### config.mk
export PLATFORM = ihp-sg13g2
export DESIGN_NAME = adc_rate_gen_flat
export DESIGN_NICKNAME = d
export VERILOG_FILES = /design/src/rtl/adc_rate_if.sv /design/src/rtl/adc_rate_gen.sv /design/src/flat_wrapper.sv
export SDC_FILE = /design/constraint.sdc
export NUM_CORES = 1
export LEC_CHECK = 0
export BUFFER_PORTS_ARGS = -buffer_cell sg13g2_buf_2
export CAP_MARGIN = 20
export CELL_PAD_IN_SITES_DETAIL_PLACEMENT = 0
export CELL_PAD_IN_SITES_GLOBAL_PLACEMENT = 2
export CORE_MARGIN = 20
export CORE_UTILIZATION = 39
export CTS_CLUSTER_SIZE = 4
export DETAILED_ROUTE_END_ITERATION = 16
export HOLD_SLACK_MARGIN = 0.08
export PLACE_DENSITY_LB_ADDON = 0.1
export SLEW_MARGIN = 20
export SYNTH_ARGS = -nofsm -noshare
export SYNTH_HDL_FRONTEND = slang
export SYNTH_SLANG_ARGS = --single-unit
### constraint.sdc
create_clock -name clk_in -period 1.6 [get_ports clk_in]
set_input_delay 0.16 -clock clk_in [delete_from_list [all_inputs] [get_ports clk_in]]
set_output_delay 0.16 -clock clk_in [all_outputs]
set_load 0.01 [all_outputs]
### src/rtl/adc_rate_if.sv
// Control/status bundle between the ADC rate generator and its client.
// The _in/_out suffixes give the direction as seen from the generator.
interface adc_rate_if #(
    parameter int SEL_W = 3
);
    logic             enable_in;
    logic [SEL_W-1:0] sel_in;
    logic             sel_load_in;
    logic             adc_clk_out;
    logic             sample_stb_out;
    logic             running_out;
    logic [SEL_W-1:0] sel_active_out;
    logic             sel_busy_out;
    logic             sel_err_out;

    modport master (
        output enable_in, sel_in, sel_load_in,
        input  adc_clk_out, sample_stb_out, running_out,
        input  sel_active_out, sel_busy_out, sel_err_out
    );

    modport slave (
        input  enable_in, sel_in, sel_load_in,
        output adc_clk_out, sample_stb_out, running_out,
        output sel_active_out, sel_busy_out, sel_err_out
    );
endinterface

### src/rtl/adc_rate_gen.sv
// ADC conversion clock / sample strobe generator dividing clk_in by BASE_DIV*2^sel.
// Rate changes and start/stop are only honoured at period boundaries.
//
//   state | meaning
//   IDLE  | stopped, outputs low, pending rate applied immediately
//   RUN   | generating periods; rate/stop decisions made at cnt = div-1
module adc_rate_gen #(
    parameter int BASE_DIV  = 10,
    parameter int NUM_RATES = 8,
    parameter int SEL_W     = $clog2(NUM_RATES),
    parameter int CNT_W     = $clog2(BASE_DIV << (NUM_RATES - 1))
) (
    input  logic       clk_in,
    input  logic       rst_in,
    adc_rate_if.slave  bus
);
    typedef enum logic {IDLE, RUN} state_t;

    localparam logic [CNT_W:0] ONE_W = (CNT_W + 1)'(1);

    state_t           state, state_nxt;
    logic [CNT_W-1:0] cnt, cnt_nxt;
    logic             adc_clk, adc_clk_nxt;
    logic             stb, stb_nxt;
    logic [SEL_W-1:0] sel_active, sel_active_nxt;
    logic [SEL_W-1:0] sel_pend, sel_pend_nxt;
    logic             pend, pend_nxt;
    logic             sel_err, sel_err_nxt;
    logic [CNT_W:0]   div, half;
    logic             at_half, at_bound, sel_ok, apply;

    // One extra bit so the largest divisor itself is representable.
    assign div      = (CNT_W + 1)'(BASE_DIV) << sel_active;
    assign half     = div >> 1;
    assign at_half  = ({1'b0, cnt} == (half - ONE_W));
    assign at_bound = ({1'b0, cnt} == (div - ONE_W));
    assign sel_ok   = ({1'b0, bus.sel_in} < (SEL_W + 1)'(NUM_RATES));

    always_comb begin
        state_nxt      = state;
        cnt_nxt        = cnt;
        adc_clk_nxt    = adc_clk;
        stb_nxt        = 1'b0;
        sel_active_nxt = sel_active;
        sel_pend_nxt   = sel_pend;
        pend_nxt       = pend;
        apply          = 1'b0;
        sel_err_nxt    = bus.sel_load_in && !sel_ok;

        case (state)
            IDLE: begin
                cnt_nxt     = '0;
                adc_clk_nxt = 1'b0;
                apply       = pend;
                if (bus.enable_in) begin
                    state_nxt   = RUN;
                    adc_clk_nxt = 1'b1;
                    stb_nxt     = 1'b1;
                end
            end
            RUN: begin
                cnt_nxt = cnt + CNT_W'(1);
                if (at_half) adc_clk_nxt = 1'b0;
                if (at_bound) begin
                    cnt_nxt = '0;
                    apply   = pend;
                    if (bus.enable_in) begin
                        adc_clk_nxt = 1'b1;
                        stb_nxt     = 1'b1;
                    end else begin
                        state_nxt   = IDLE;
                        adc_clk_nxt = 1'b0;
                    end
                end
            end
            default: state_nxt = IDLE;
        endcase

        // The boundary consumes the value registered before this cycle's load.
        if (apply) begin
            sel_active_nxt = sel_pend;
            pend_nxt       = 1'b0;
        end
        if (bus.sel_load_in && sel_ok) begin
            sel_pend_nxt = bus.sel_in;
            pend_nxt     = 1'b1;
        end
    end

    always_ff @(posedge clk_in) begin
        if (rst_in) begin
            state      <= IDLE;
            cnt        <= '0;
            adc_clk    <= 1'b0;
            stb        <= 1'b0;
            sel_active <= '0;
            sel_pend   <= '0;
            pend       <= 1'b0;
            sel_err    <= 1'b0;
        end else begin
            state      <= state_nxt;
            cnt        <= cnt_nxt;
            adc_clk    <= adc_clk_nxt;
            stb        <= stb_nxt;
            sel_active <= sel_active_nxt;
            sel_pend   <= sel_pend_nxt;
            pend       <= pend_nxt;
            sel_err    <= sel_err_nxt;
        end
    end

    assign bus.adc_clk_out    = adc_clk;
    assign bus.sample_stb_out = stb;
    assign bus.running_out    = (state == RUN);
    assign bus.sel_active_out = sel_active;
    assign bus.sel_busy_out   = pend;
    assign bus.sel_err_out    = sel_err;
endmodule

### src/flat_wrapper.sv
// flat-port wrapper written by rule: the top's interface ports become plain ports
module adc_rate_gen_flat 
#(
    parameter int BASE_DIV  = 10,
    parameter int NUM_RATES = 8,
    parameter int SEL_W     = $clog2(NUM_RATES),
    parameter int CNT_W     = $clog2(BASE_DIV << (NUM_RATES - 1))
)
  (clk_in, rst_in, bus_enable_in, bus_sel_in, bus_sel_load_in, bus_adc_clk_out, bus_sample_stb_out, bus_running_out, bus_sel_active_out, bus_sel_busy_out, bus_sel_err_out);
  adc_rate_if #(.SEL_W(SEL_W)) bus_i ();
  input  logic clk_in;
  input  logic rst_in;
  input wire logic [$bits(bus_i.enable_in)-1:0] bus_enable_in;
  input wire logic [$bits(bus_i.sel_in)-1:0] bus_sel_in;
  input wire logic [$bits(bus_i.sel_load_in)-1:0] bus_sel_load_in;
  output wire logic [$bits(bus_i.adc_clk_out)-1:0] bus_adc_clk_out;
  output wire logic [$bits(bus_i.sample_stb_out)-1:0] bus_sample_stb_out;
  output wire logic [$bits(bus_i.running_out)-1:0] bus_running_out;
  output wire logic [$bits(bus_i.sel_active_out)-1:0] bus_sel_active_out;
  output wire logic [$bits(bus_i.sel_busy_out)-1:0] bus_sel_busy_out;
  output wire logic [$bits(bus_i.sel_err_out)-1:0] bus_sel_err_out;
  assign bus_i.enable_in = bus_enable_in;
  assign bus_i.sel_in = bus_sel_in;
  assign bus_i.sel_load_in = bus_sel_load_in;
  assign bus_adc_clk_out = bus_i.adc_clk_out;
  assign bus_sample_stb_out = bus_i.sample_stb_out;
  assign bus_running_out = bus_i.running_out;
  assign bus_sel_active_out = bus_i.sel_active_out;
  assign bus_sel_busy_out = bus_i.sel_busy_out;
  assign bus_sel_err_out = bus_i.sel_err_out;
  adc_rate_gen #(.BASE_DIV(BASE_DIV), .NUM_RATES(NUM_RATES), .SEL_W(SEL_W), .CNT_W(CNT_W)) u_core (.clk_in(clk_in), .rst_in(rst_in), .bus(bus_i));
endmodule
; After elaboration in Yosys (flattened, before gate mapping)
; Index checks and enable logic that the tools add are counted.
[totals]
word_cells = 30
output_inout_bits = 8
ff_bits = 21
in_bits = 7
[classes]
n_addsub = 3
n_shift = 1
eq_ne = 3
bitwise = 1
mux = 14
reduce_logical = 1
[op_table]
columns = op, n
row1 = equality test 11 x 12 -> 1 bit, 2
row2 = one-hot mux 11 bit (2 select lines), 1
row3 = "<< shifter 4 x 3 -> 12 bit, first input constant", 1
row4 = "subtractor 11 x 1 -> 12 bit, second input constant", 1
row5 = "subtractor 12 x 1 -> 12 bit, second input constant", 1
row6 = "adder 11 x 1 -> 11 bit, second input constant", 1
row7 = 2-to-1 mux 11 bit, 1
row8 = 2-to-1 mux 1 bit, 8
row9 = one-hot mux 1 bit (2 select lines), 4
row10 = "!= test 3 bit, second input constant", 1
row11 = nonzero test 2 bit, 1
row12 = inverter 1 bit, 1

; Logic depth before layout (Yosys ltp)
; Gate-level depths: netlist of run 1.
[depth]
ltp_word = 7
depth_mapped = 10
depth_no_buf = 7

; Least setup slack after synthesis of run 1
; Ideal clock, no wire load.
[synth_timing]
kind = register to register
start = register u_core.sel_active[2], in the netlist u_core.bus.sel_active_out[2]
end = register u_core.sel_active[1], in the netlist u_core.bus.sel_active_out[1]
n_path_buf = 2
path_slack_ps = 293
stages_incl_launch_ff = 9
setup_ps = 118
required_ps = 1482
arrival_time_ps = 1189
synth_period_minus_slack_ps = 1307
cell_sequence = dfrbpq_1 -> buf_2 -> and3_1 -> a221oi_1 -> or4_1 -> o21ai_1 -> buf_4 -> nand2_2 -> mux2_1
[synth_between]
elab_chain_cells = 5
[synth_lines]
columns = element, line
row1 = start: declaration, adc_rate_gen.sv:25  ; logic [SEL_W-1:0] sel_active, sel_active_nxt;
row2 = start signal: assignment, adc_rate_gen.sv:105  ; sel_active <= sel_active_nxt;
row3 = << shifter 4 x 3 -> 12 bit, adc_rate_gen.sv:33  ; assign div = (CNT_W + 1)'(BASE_DIV) << sel_active;
row4 = subtractor 12 x 1 -> 12 bit, adc_rate_gen.sv:36  ; assign at_bound = ({1'b0, cnt} == (div - ONE_W));
row5 = equality test 11 x 12 -> 1 bit, adc_rate_gen.sv:36
row6 = 2-to-1 mux 1 bit, adc_rate_gen.sv:64  ; if (at_bound) begin
row7 = one-hot mux 1 bit (2 select lines), adc_rate_gen.sv:50  ; case (state)
; No other way between the ends.
; A chain may end at the register's enable or synchronous reset.

; Worst setup path after layout of run 1
[layout_timing]
start = register u_core.sel_active[1], in the netlist u_core.bus.sel_active_out[1]
end = register u_core.sel_active[1], in the netlist u_core.bus.sel_active_out[1]
; The elaborated chain is that of the path after synthesis.

==> results.md, run 1 <==
* Yosys reg bits at 21
* CP top delay family: simple AND/OR/NAND/NOR gates
* 1st-iter DRT viols at just over 60
* Final setup skew at 3.49 ps
* CP max stage delay at 260 ps
* Fin. max-slew vios at 0
* CP Cell Sequence: buf_1, nand2_1, nor4_1, a221oi_1, or4_1, o21ai_1, buf_2, nand2_2, mux2_1
* CTS tree: built
* Setup slack, reg-to-reg at 90 ps
* Wirelength, routed at 4860 µm
* Die height at 123 µm
* TNS Setup at 0 ps
* WL Metal2 at roughly 2700 µm
* Root buffer cell: buf_4
* Final Net Count at 240
* I/O pins at 15
* IO buf count at 13
* Most frequent cells in the layout: buf_1, tiehi, dfrbpq_1, buf_2, nand2b_1
* Peak VDD IR at between 3 and 4 mV
* Tmin final at approximately 1500 ps
* Clock sinks at 21
* Routed length on Metal4 at 106 µm
* # Taps at 0
* Die X at 123 µm
* GRT Residual Overflow at 0
* Crit path required time at 1670 ps
* Crit path max-delay cell type: dfrbpq_1
* Mean post-synth cell area at 14.9 µm²
* Wire length on Metal3 at 2020 µm
* CP startpoint kind: flip-flop
* Crit path launch: u_core.bus.sel_active_out[1]
* CP Max Fanout at 8
* Most common cell after layout, fill and taps aside: buf_1
* Global placer's final weighted congestion at 0.502
* Post-route DRC at 0
* Cells on worst reg2reg path at 9
* Levels on crit path at 9
* Critical Path End: u_core.bus.sel_active_out[1]
* Cells after synthesis at 180
* CP Buf/Inv Count at 2
* WL per Instance at 20.8 µm
* Final Core Density at 47.0%
* Outcome: complete, no violations
* Pleak at 223 nW
* Final instance area at 3080 µm²
* Sequential share of the synthesized area at 38.3%
* Pwr Density at 345 nW/µm²
* Core Rows at 21
* Via Count at ~1.3k
* Slew @ Worst Pin at 229 ps
* CTS H-tree depth at 2
* Initial DRT Pass Iterations at 4
* TritonCTS buffer count at 5
* Vias in the first global route at 1324
* Synth warnings at 1
* Antenna diodes at 0
* Clock Pin Slew Worst Setup and Hold Paths at 40 ps
* Pin count of the biggest net entering global routing at 9
* Final ANT Viol Nets at 0
* R2r startpoint: u_core.bus.sel_active_out[1]
* Mapped Area at between 2000 and 3000 µm²
* Fraction of layout cells with a size suffix above 1 at about an eighth
* Worst Hold Class: primary input to flip-flop
* FF-to-FF End: u_core.bus.sel_active_out[1]
* RSZ-0062 raised after global routing: no
* DP Wirelength at slightly below 4000 µm
* CP endpoint kind: flip-flop
* Worst hold margin at about 140 ps
* Setup violations, final at 0
* Global-route wire length before repair at approximately 7800 µm
* Top_reg_cell synth: dfrbpq_1
* CORE AREA at 6550 µm²
* Placed Area at between 2000 and 3000 µm²
* FMAX at about 660 MHz
* Max-fanout violation count at 0
* GRT Total Usage at 4.49%
* Clk Latency, worst-skew pair at 190 ps
* Worst-case clock buffer depth at 2
* Crit path DAT at 1580 ps
* Die area at 15100 µm²
* Max-cap violation count at 0
* Antenna violations before repair at 0
* Vias per inst at 5.62
* Initial Utilization at approximately two fifths
* Crit Path Class: flip-flop to flip-flop
* Final Hold Viols at 0
* Tcrit/Tclk final at 94.2%
* Area Growth Syn to Fin at 14.7%
* Cell variety after synth at 35
* Rel. slew slack at 90.9%
[stage by stage]
step           worst slack, ps  cells  total power [mW]
3_5_place_dp              62.8    225             0.826
4_1_cts                   31.7    233              1.07
6_report                  93.0    234              1.06
5_1_grt                   16.1    234              1.10
2_1_floorplan              293    200             0.798
3_3_place_gp              83.7    225             0.825
[how the worst min path moves through the flow]
stage                        from                       to  slack (ps)  cells past startpoint
2_1_floorplan     bus_sel_load_in  u_core.bus.sel_busy_out         260                      2
4_1_cts             bus_sel_in[2]       u_core.sel_pend[2]         130                      3
5_1_grt             bus_sel_in[1]       u_core.sel_pend[1]         140                      3
3_5_place_dp   u_core.sel_pend[2]       u_core.sel_pend[2]         310                      2
6_report            bus_sel_in[2]       u_core.sel_pend[2]         140                      3
3_3_place_gp   u_core.sel_pend[1]       u_core.sel_pend[1]         290                      2
[registers in the layout (all words and copies together), names as in the netlist]
register,cells
u_core.bus.running_out,1
u_core.cnt,11
u_core.bus.sel_active_out,3
u_core.bus.sel_busy_out,1
u_core.bus.adc_clk_out,1
u_core.bus.sample_stb_out,1
u_core.sel_pend,3
[worst min-delay path: stages]
cell	delay, ps
buf_2	60
nand2_1	30
a21oi_1	50
[timing repair]
| action | in CTS | in global routing |
|---|---|---|
| setup endpoints to repair | 0 | 11 |
| hold endpoints to repair | 0 | 0 |
| setup buffers | 0 | 1 |
| hold buffers | 0 | 0 |
| resized for setup | 0 | 4 |
[cell type report]
type	instances	area, µm²
Sequential cell	21	1030
Clock inverter	3	16.3
Timing Repair Buffer	39	328
Fill cell	428	3470
Clock buffer	5	72.6
Inverter	7	38.1
Multi-Input combinational cell	137	1430
Tie cell	22	160
[cells in the mapped netlist, types with 2 or more instances]
cell type,count,area share (%)
and3_1,2,0.95
dfrbpq_1,21,38
buf_1,3,0.81
nor3_1,4,1.4
buf_8,3,2.6
or4_1,4,2.2
nand3_1,9,3.0
nor2b_1,6,2.0
a22oi_1,4,1.6
nor2_1,10,2.7
xnor2_1,11,5.9
and2_1,12,4.1
a221oi_1,4,2.2
buf_2,4,1.4
inv_1,7,1.4
a21o_1,5,2.4
mux2_1,3,2.0
xor2_1,4,2.2
nand2b_1,15,5.1
nand4_1,4,1.6
a21oi_1,10,3.4
o21ai_1,8,2.7
buf_4,3,1.6
nand2_1,12,3.2
nor4_1,2,0.81
[power by group]
group	switching [mW]	internal, mW	total, mW
clock network	0.123	0.121	0.244
logic	0.0451	0.0401	0.0853
registers	0.00910	0.724	0.733
[layer usage]
metal / share of wire [%] / vias up / global-route usage (%)
Metal5: 0 / - / 0
Metal4: 2.2 / 0 / 0
Metal1: - / 715 / -
Metal3: 42 / 20 / 6.83
Metal2: 56 / 580 / 11.7
[logic make-up (layout without fill, tap and decap cells)]
kind of cell,after synthesis,after routing,share of synthesized area [%]
buf+inv,20,54,7.83
simple gates,87,87,30.3
xor+xnor,15,15,8.10
mux,4,4,2.77
other cells,2,22,0.540
flops,21,21,38.3
compound gates,31,31,12.2
Power figures use the tool's default switching activity.
==> inputs of run 2 (changes only) <==
PLACE_DENSITY_LB_ADDON = 0.05   (was 0.1)
==> run 2 against run 1 <==
Sequential power about the same. Critical path depth stayed put. Core utilization decreased by 0.47 points. Total power decreased by 0.83%. Fmax increased by 3.2%. Cell area decreased by 1.0%. Flip-flop and latch count unchanged. Critical path type unchanged.
==> results.md, run 2 (same netlist as run 1, synthesis figures left out) <==
* Max-cap violation count at 0 (unchanged)
* Crit path DAT at 1530 ps (was 1580 ps)
* Tcrit/Tclk final at 91.3% (was 94.2%)
* Hold Path Depth at 2 (was 3)
* Max-fanout violation count at 0 (unchanged)
* Outcome: complete, no violations (unchanged)
* TNS Setup at 0 ps (unchanged)
* Crit path required time at 1670 ps (about the same)
* Crit Path Class: flip-flop to flip-flop (unchanged)
* CTS tree: built (unchanged)
* Die height at 123 µm (unchanged)
* CTS H-tree depth at 2 (unchanged)
* IO buf count at 13 (unchanged)
* CTS Hold Buffers Added at 0 (unchanged)
* Antenna diodes at 0 (unchanged)
* CP max stage delay at 240 ps (was 260 ps)
* Via Count at 1287 (was 1315)
* FF-to-FF End: u_core.bus.sel_active_out[1] (unchanged)
* Clock sinks at 21 (unchanged)
* GRT Total Usage at 4.69% (was 4.49%)
* Wirelength, routed at 4860 µm (unchanged)
* Fin. max-slew vios at 0 (unchanged)
* Clk Latency, worst-skew pair at 190 ps (about the same)
* Final instance area at 3050 µm² (was 3080 µm²)
* Crit path launch: u_core.bus.sel_active_out[0] (was u_core.bus.sel_active_out[1])
* WL per Instance at 21.1 µm (was 20.8 µm)
* Vias in the first global route at 1348 (was 1324)
* Die X at 123 µm (unchanged)
* CORE AREA at 6550 µm² (unchanged)
* Global-route wire length before repair at 8220 µm (was 7780 µm)
* Area Growth Syn to Fin at 13.5% (was 14.7%)
* RSZ-0062 raised after global routing: no (unchanged)
* Final setup skew at 1.58 ps (was 3.49 ps)
* Tmin final at 1460 ps (was 1510 ps)
* Root buffer cell: buf_4 (unchanged)
* CP Cell Sequence: buf_1, inv_1, nor4_2, a221oi_1, or4_1, o21ai_1, buf_2, nand2_2, mux2_1 (was buf_1, nand2_1, nor4_1, a221oi_1, or4_1, o21ai_1, buf_2, nand2_2, mux2_1)
* R2r startpoint: u_core.bus.sel_active_out[0] (was u_core.bus.sel_active_out[1])
* Flip-flop count of the largest register after layout at 11 (unchanged)
* Placed Area at 2940 µm² (was 2980 µm²)
* Peak VDD IR at 4.92 mV (was 3.08 mV)
* Rel. slew slack at 91.3% (was 90.9%)
* Final Hold Viols at 0 (unchanged)
* Antenna violations before repair at 0 (unchanged)
* Setup violations, final at 0 (unchanged)
* Cells on worst reg2reg path at 9 (unchanged)
* TritonCTS buffer count at 5 (unchanged)
* Worst Hold Class: primary input to flip-flop (unchanged)
* Initial Utilization at 41.0% (unchanged)
* CP endpoint kind: flip-flop (unchanged)
* Vias per inst at 5.60 (was 5.62)
* # Taps at 0 (unchanged)
* CP startpoint kind: flip-flop (unchanged)
* Clock Pin Slew Worst Setup and Hold Paths at 40 ps (about the same)
* I/O pins at 15 (unchanged)
* Setup slack, reg-to-reg at 140 ps (was 90 ps)
* Final Net Count at 236 (was 240)
* Worst-case clock buffer depth at 2 (unchanged)
* GRT Residual Overflow at 0 (unchanged)
* Most flops, register: u_core.cnt (unchanged)
* Pleak at 227 nW (was 223 nW)
* Final ANT Viol Nets at 0 (unchanged)
* Slew @ Worst Pin at 217 ps (was 229 ps)
* Setup Buffers After CTS at 0 (unchanged)
* Pwr Density at 345 nW/µm² (about the same)
* Initial DRT Pass Iterations at 4 (unchanged)
* Post-route DRC at 0 (unchanged)
* Most frequent cells in the layout: tiehi, buf_1, dfrbpq_1, buf_2, nand2b_1 (was buf_1, tiehi, dfrbpq_1, buf_2, nand2b_1)
* CP top delay family: simple AND/OR/NAND/NOR gates (unchanged)
* Most common cell after layout, fill and taps aside: tiehi (was buf_1)
* Wire length on Metal3 at 2100 µm (was 2020 µm)
* Crit path max-delay cell type: dfrbpq_2 (was dfrbpq_1)
* WL Metal2 at 2670 µm (was 2730 µm)
* FMAX at 685 MHz (was 664 MHz)
* Critical Path End: u_core.bus.sel_active_out[1] (unchanged)
* Fraction of layout cells with a size suffix above 1 at 13.9% (was 12.8%)
* Routed length on Metal4 at 92 µm (was 106 µm)
* Levels on crit path at 9 (unchanged)
* CP Max Fanout at 8 (unchanged)
* Pin count of the biggest net entering global routing at 9 (unchanged)
* 1st-iter DRT viols at 70 (was 62)
* DP Wirelength at 3880 µm (was 3920 µm)
* Global placer's final weighted congestion at 0.488 (was 0.502)
* Core Rows at 21 (unchanged)
* CP Buf/Inv Count at 3 (was 2)
* Die area at 15100 µm² (unchanged)
* Post-cts resize count at 0 (unchanged)
run 2: per-layer routing:
layer   global-route usage (%)  part of all wire (%)
Metal3                    7.04                    43
Metal4                       0                   1.9
Metal2                    12.4                    55
Metal5                       0                     0
run 2: where the power goes:
part           total (mW)  internal, mW  switching (mW)
registers           0.733         0.725         0.00815
logic              0.0838        0.0387          0.0451
clock network       0.237         0.121           0.116
total                1.05         0.884           0.169
run 2: worst min-delay path by stage:
stage	from	to	slack [ps]
after floorplan	bus_sel_load_in	u_core.bus.sel_busy_out	260
after global placement	u_core.sel_pend[1]	u_core.sel_pend[1]	290
after detailed placement	u_core.sel_pend[1]	u_core.sel_pend[1]	300
after CTS	bus_sel_in[0]	u_core.sel_pend[0]	140
after global routing	bus_sel_in[2]	u_core.sel_pend[2]	130
final	rst_in	u_core.bus.running_out	140
run 2: worst register-to-register path, stage delays in order, from the launching register on:
cell      delay [ps]
dfrbpq_2         240
buf_1            130
inv_1            100
nor4_2           150
a221oi_1          60
or4_1            190
o21ai_1          130
buf_2            150
nand2_2           70
mux2_1           130
run 2: through the flow:
step / power, mW / utilization, % / hold WS [ps] / std cells / setup WS (ps)
2_1_floorplan: 0.798 / - / 259 / 200 / 293
3_3_place_gp: 0.823 / 44.9 / 293 / 222 / 135
3_5_place_dp: 0.824 / 44.9 / 302 / 222 / 63.4
4_1_cts: 1.07 / 46.3 / 138 / 230 / 38.3
5_1_grt: 1.10 / 46.5 / 129 / 230 / 23.2
6_report: 1.05 / 46.5 / 141 / 230 / 139
run 2: final cells by class:
class,count,area [µm²]
fill,425,3500
multi-input combinational,137,1440
sequential,21,1030
timing repair buffer,35,285
tie,22,160
clock buffer,5,72.6
inverter,7,38.1
clock inverter,3,16.3
==> inputs of run 3 (changes only) <==
CORE_MARGIN = 22   (was 20)
==> run 3 against run 2 <==
Largest cell class unchanged. Critical endpoint is now u_core.bus.sample_stb_out. Sequential power barely moved. Total power barely moved. Combinational power fell by 0.7%.
==> results.md, run 3 (same netlist as run 1, synthesis figures left out) <==
* Clock Pin Slew Worst Setup and Hold Paths at 40 ps (about the same)
* Filler cell count in the final layout at 411 (was 425)
* Tmin final at 1480 ps (was 1460 ps)
* Vias per inst at 5.56 (was 5.60)
* Global placer's final weighted congestion at 0.493 (was 0.488)
* CTS H-tree depth at 2 (unchanged)
* Tcrit/Tclk final at 92.7% (was 91.3%)
* TritonCTS buffer count at 5 (unchanged)
* Crit path required time at 1670 ps (about the same)
* Most flops, register: u_core.cnt (unchanged)
* Outcome: complete, no violations (unchanged)
* Final ANT Viol Nets at 0 (unchanged)
* Die X at 127 µm (was 123 µm)
* Hold Path Depth at 3 (was 2)
* 1st-iter DRT viols at 31 (was 70)
* Hold EP: u_core.sel_pend[1] (was u_core.bus.running_out)
* DP Wirelength at 3820 µm (was 3880 µm)
* FMAX at 674 MHz (was 685 MHz)
* Setup violations, final at 0 (unchanged)
* Peak VDD IR at 4.76 mV (was 4.92 mV)
* Worst Hold Class: primary input to flip-flop (unchanged)
* CP Max Fanout at 8 (unchanged)
* CORE AREA at 6550 µm² (unchanged)
* Initial DRT Pass Iterations at 4 (unchanged)
* Routed length on Metal4 at 102 µm (was 92 µm)
* Setup Buffers After CTS at 0 (unchanged)
* Pin count of the biggest net entering global routing at 9 (unchanged)
* Final setup skew at 1.81 ps (was 1.58 ps)
* Final Core Density at 46.3% (was 46.5%)
* Antenna diodes at 0 (unchanged)
* Clk Latency, worst-skew pair at 190 ps (about the same)
* CP startpoint kind: flip-flop (unchanged)
* Initial Utilization at 41.0% (unchanged)
* Via Count at 1278 (was 1287)
* WL per Instance at 20.5 µm (was 21.1 µm)
* Cells on worst reg2reg path at 10 (was 9)
* Post-route DRC at 0 (unchanged)
* Rel. slew slack at 91.0% (was 91.3%)
* DP Cell Count at 222 (unchanged)
* Fin cells at 230 (unchanged)
* Die area at 16100 µm² (was 15100 µm²)
* Most frequent cells in the layout: dfrbpq_1, tiehi, buf_2, buf_1, nand2b_1 (was tiehi, buf_1, dfrbpq_1, buf_2, nand2b_1)
* IO buf count at 13 (unchanged)
* Hold path startpoint: bus_sel_in[1] (was rst_in)
* TNS Setup at 0 ps (unchanged)
* Final Hold Viols at 0 (unchanged)
* Fin worst setup slack at 117 ps (was 139 ps)
* Dpl ws at 103 ps (was 63.4 ps)
* Wire length on Metal3 at 2020 µm (was 2100 µm)
* Worst-case clock buffer depth at 2 (unchanged)
* Pwr Density at 347 nW/µm² (was 345 nW/µm²)
* Die height at 127 µm (was 123 µm)
* R2r startpoint: u_core.bus.sel_active_out[0] (unchanged)
* CP endpoint kind: flip-flop (unchanged)
* Clock sinks at 21 (unchanged)
* RSZ-0062 raised after global routing: no (unchanged)
* Vias in the first global route at 1320 (was 1348)
* Slew @ Worst Pin at 226 ps (was 217 ps)
* Pleak at 228 nW (was 227 nW)
* Max-cap violation count at 0 (unchanged)
* # Taps at 0 (unchanged)
* CTS tree: built (unchanged)
* Crit Path Class: flip-flop to flip-flop (unchanged)
* Fraction of layout cells with a size suffix above 1 at 12.6% (was 13.9%)
* Flip-flop count of the largest register after layout at 11 (unchanged)
* Max-fanout violation count at 0 (unchanged)
* Global-route wire length before repair at 7600 µm (was 8220 µm)
* GRT Total Usage at 4.31% (was 4.69%)
* I/O pins at 15 (unchanged)
* Setup slack, reg-to-reg at 120 ps (was 140 ps)
* Wirelength, routed at 4710 µm (was 4860 µm)
* CTS Hold Buffers Added at 0 (unchanged)
* Root buffer cell: buf_4 (unchanged)
* Top sig layer: Metal4 (unchanged)
* Final Net Count at 236 (unchanged)
* Post-cts resize count at 0 (unchanged)
* Fin. max-slew vios at 0 (unchanged)
* GRT Residual Overflow at 0 (unchanged)
* Core Rows at 21 (unchanged)
* FF-to-FF End: u_core.bus.sample_stb_out (was u_core.bus.sel_active_out[1])
* Antenna violations before repair at 0 (unchanged)
* Area Growth Syn to Fin at 13.0% (was 13.5%)
* Crit path DAT at 1560 ps (was 1530 ps)
* WL Metal2 at 2590 µm (was 2670 µm)
## run 3: changes by cell type in the layout (fill, tap and decap cells not counted)
cell and change:
nor4_2 -1, buf_1 -1, nor4_1 +1, buf_2 +1, dfrbpq_2 -3, dfrbpq_1 +3
## run 3: critical path, stage by stage, from the launching register on
cell	delay [ps]
dfrbpq_1	240
buf_1	140
buf_2	140
nand2b_1	80
nor2_1	90
and3_1	140
o21ai_1	80
o21ai_1	100
buf_2	140
buf_1	110
and2_1	90
## run 3: power breakdown
part	switching (mW)	internal [mW]
combinational	0.0442	0.0390
clock	0.118	0.121
sequential	0.00860	0.724
total	0.170	0.884
## run 3: layer usage
metal | vias to the layer above | global-route usage (%)
Metal1 | 709 | -
Metal5 | - | 0
Metal3 | 22 | 6.57
Metal4 | 0 | 0
Metal2 | 547 | 11.3
## run 3: final cells by class
class                           count  area (µm²)  area share [%]
Multi-Input combinational cell    137        1430            47.2
Sequential cell                    21        1030            33.9
Timing Repair Buffer               35         287            9.44
Tie cell                           22         160            5.26
Clock buffer                        5        72.6            2.39
Inverter                            7        38.1            1.26
Clock inverter                      3        16.3           0.538
## run 3: worst max-delay path by stage
stage	endpoint	depth (start not counted)	from	slack, ps
floorplan	u_core.bus.sel_active_out[1]	8	u_core.bus.sel_active_out[2]	290
global placement	u_core.bus.sel_active_out[1]	9	u_core.bus.sel_active_out[0]	130
detailed placement	u_core.bus.sample_stb_out	10	u_core.bus.sel_active_out[0]	100
CTS	u_core.bus.sample_stb_out	10	u_core.bus.sel_active_out[0]	80
global route	u_core.cnt[6]	8	u_core.bus.sel_active_out[1]	9
finish	u_core.bus.sample_stb_out	10	u_core.bus.sel_active_out[0]	120
## run 3: per-stage QoR
stage	instance area (µm²)	hold WS [ps]	power (mW)
after global routing	3040	136	1.10
final	3040	150	1.05
after global placement	2940	299	0.824
after detailed placement	2940	302	0.825
after CTS	3030	141	1.07
after floorplan	2830	259	0.798
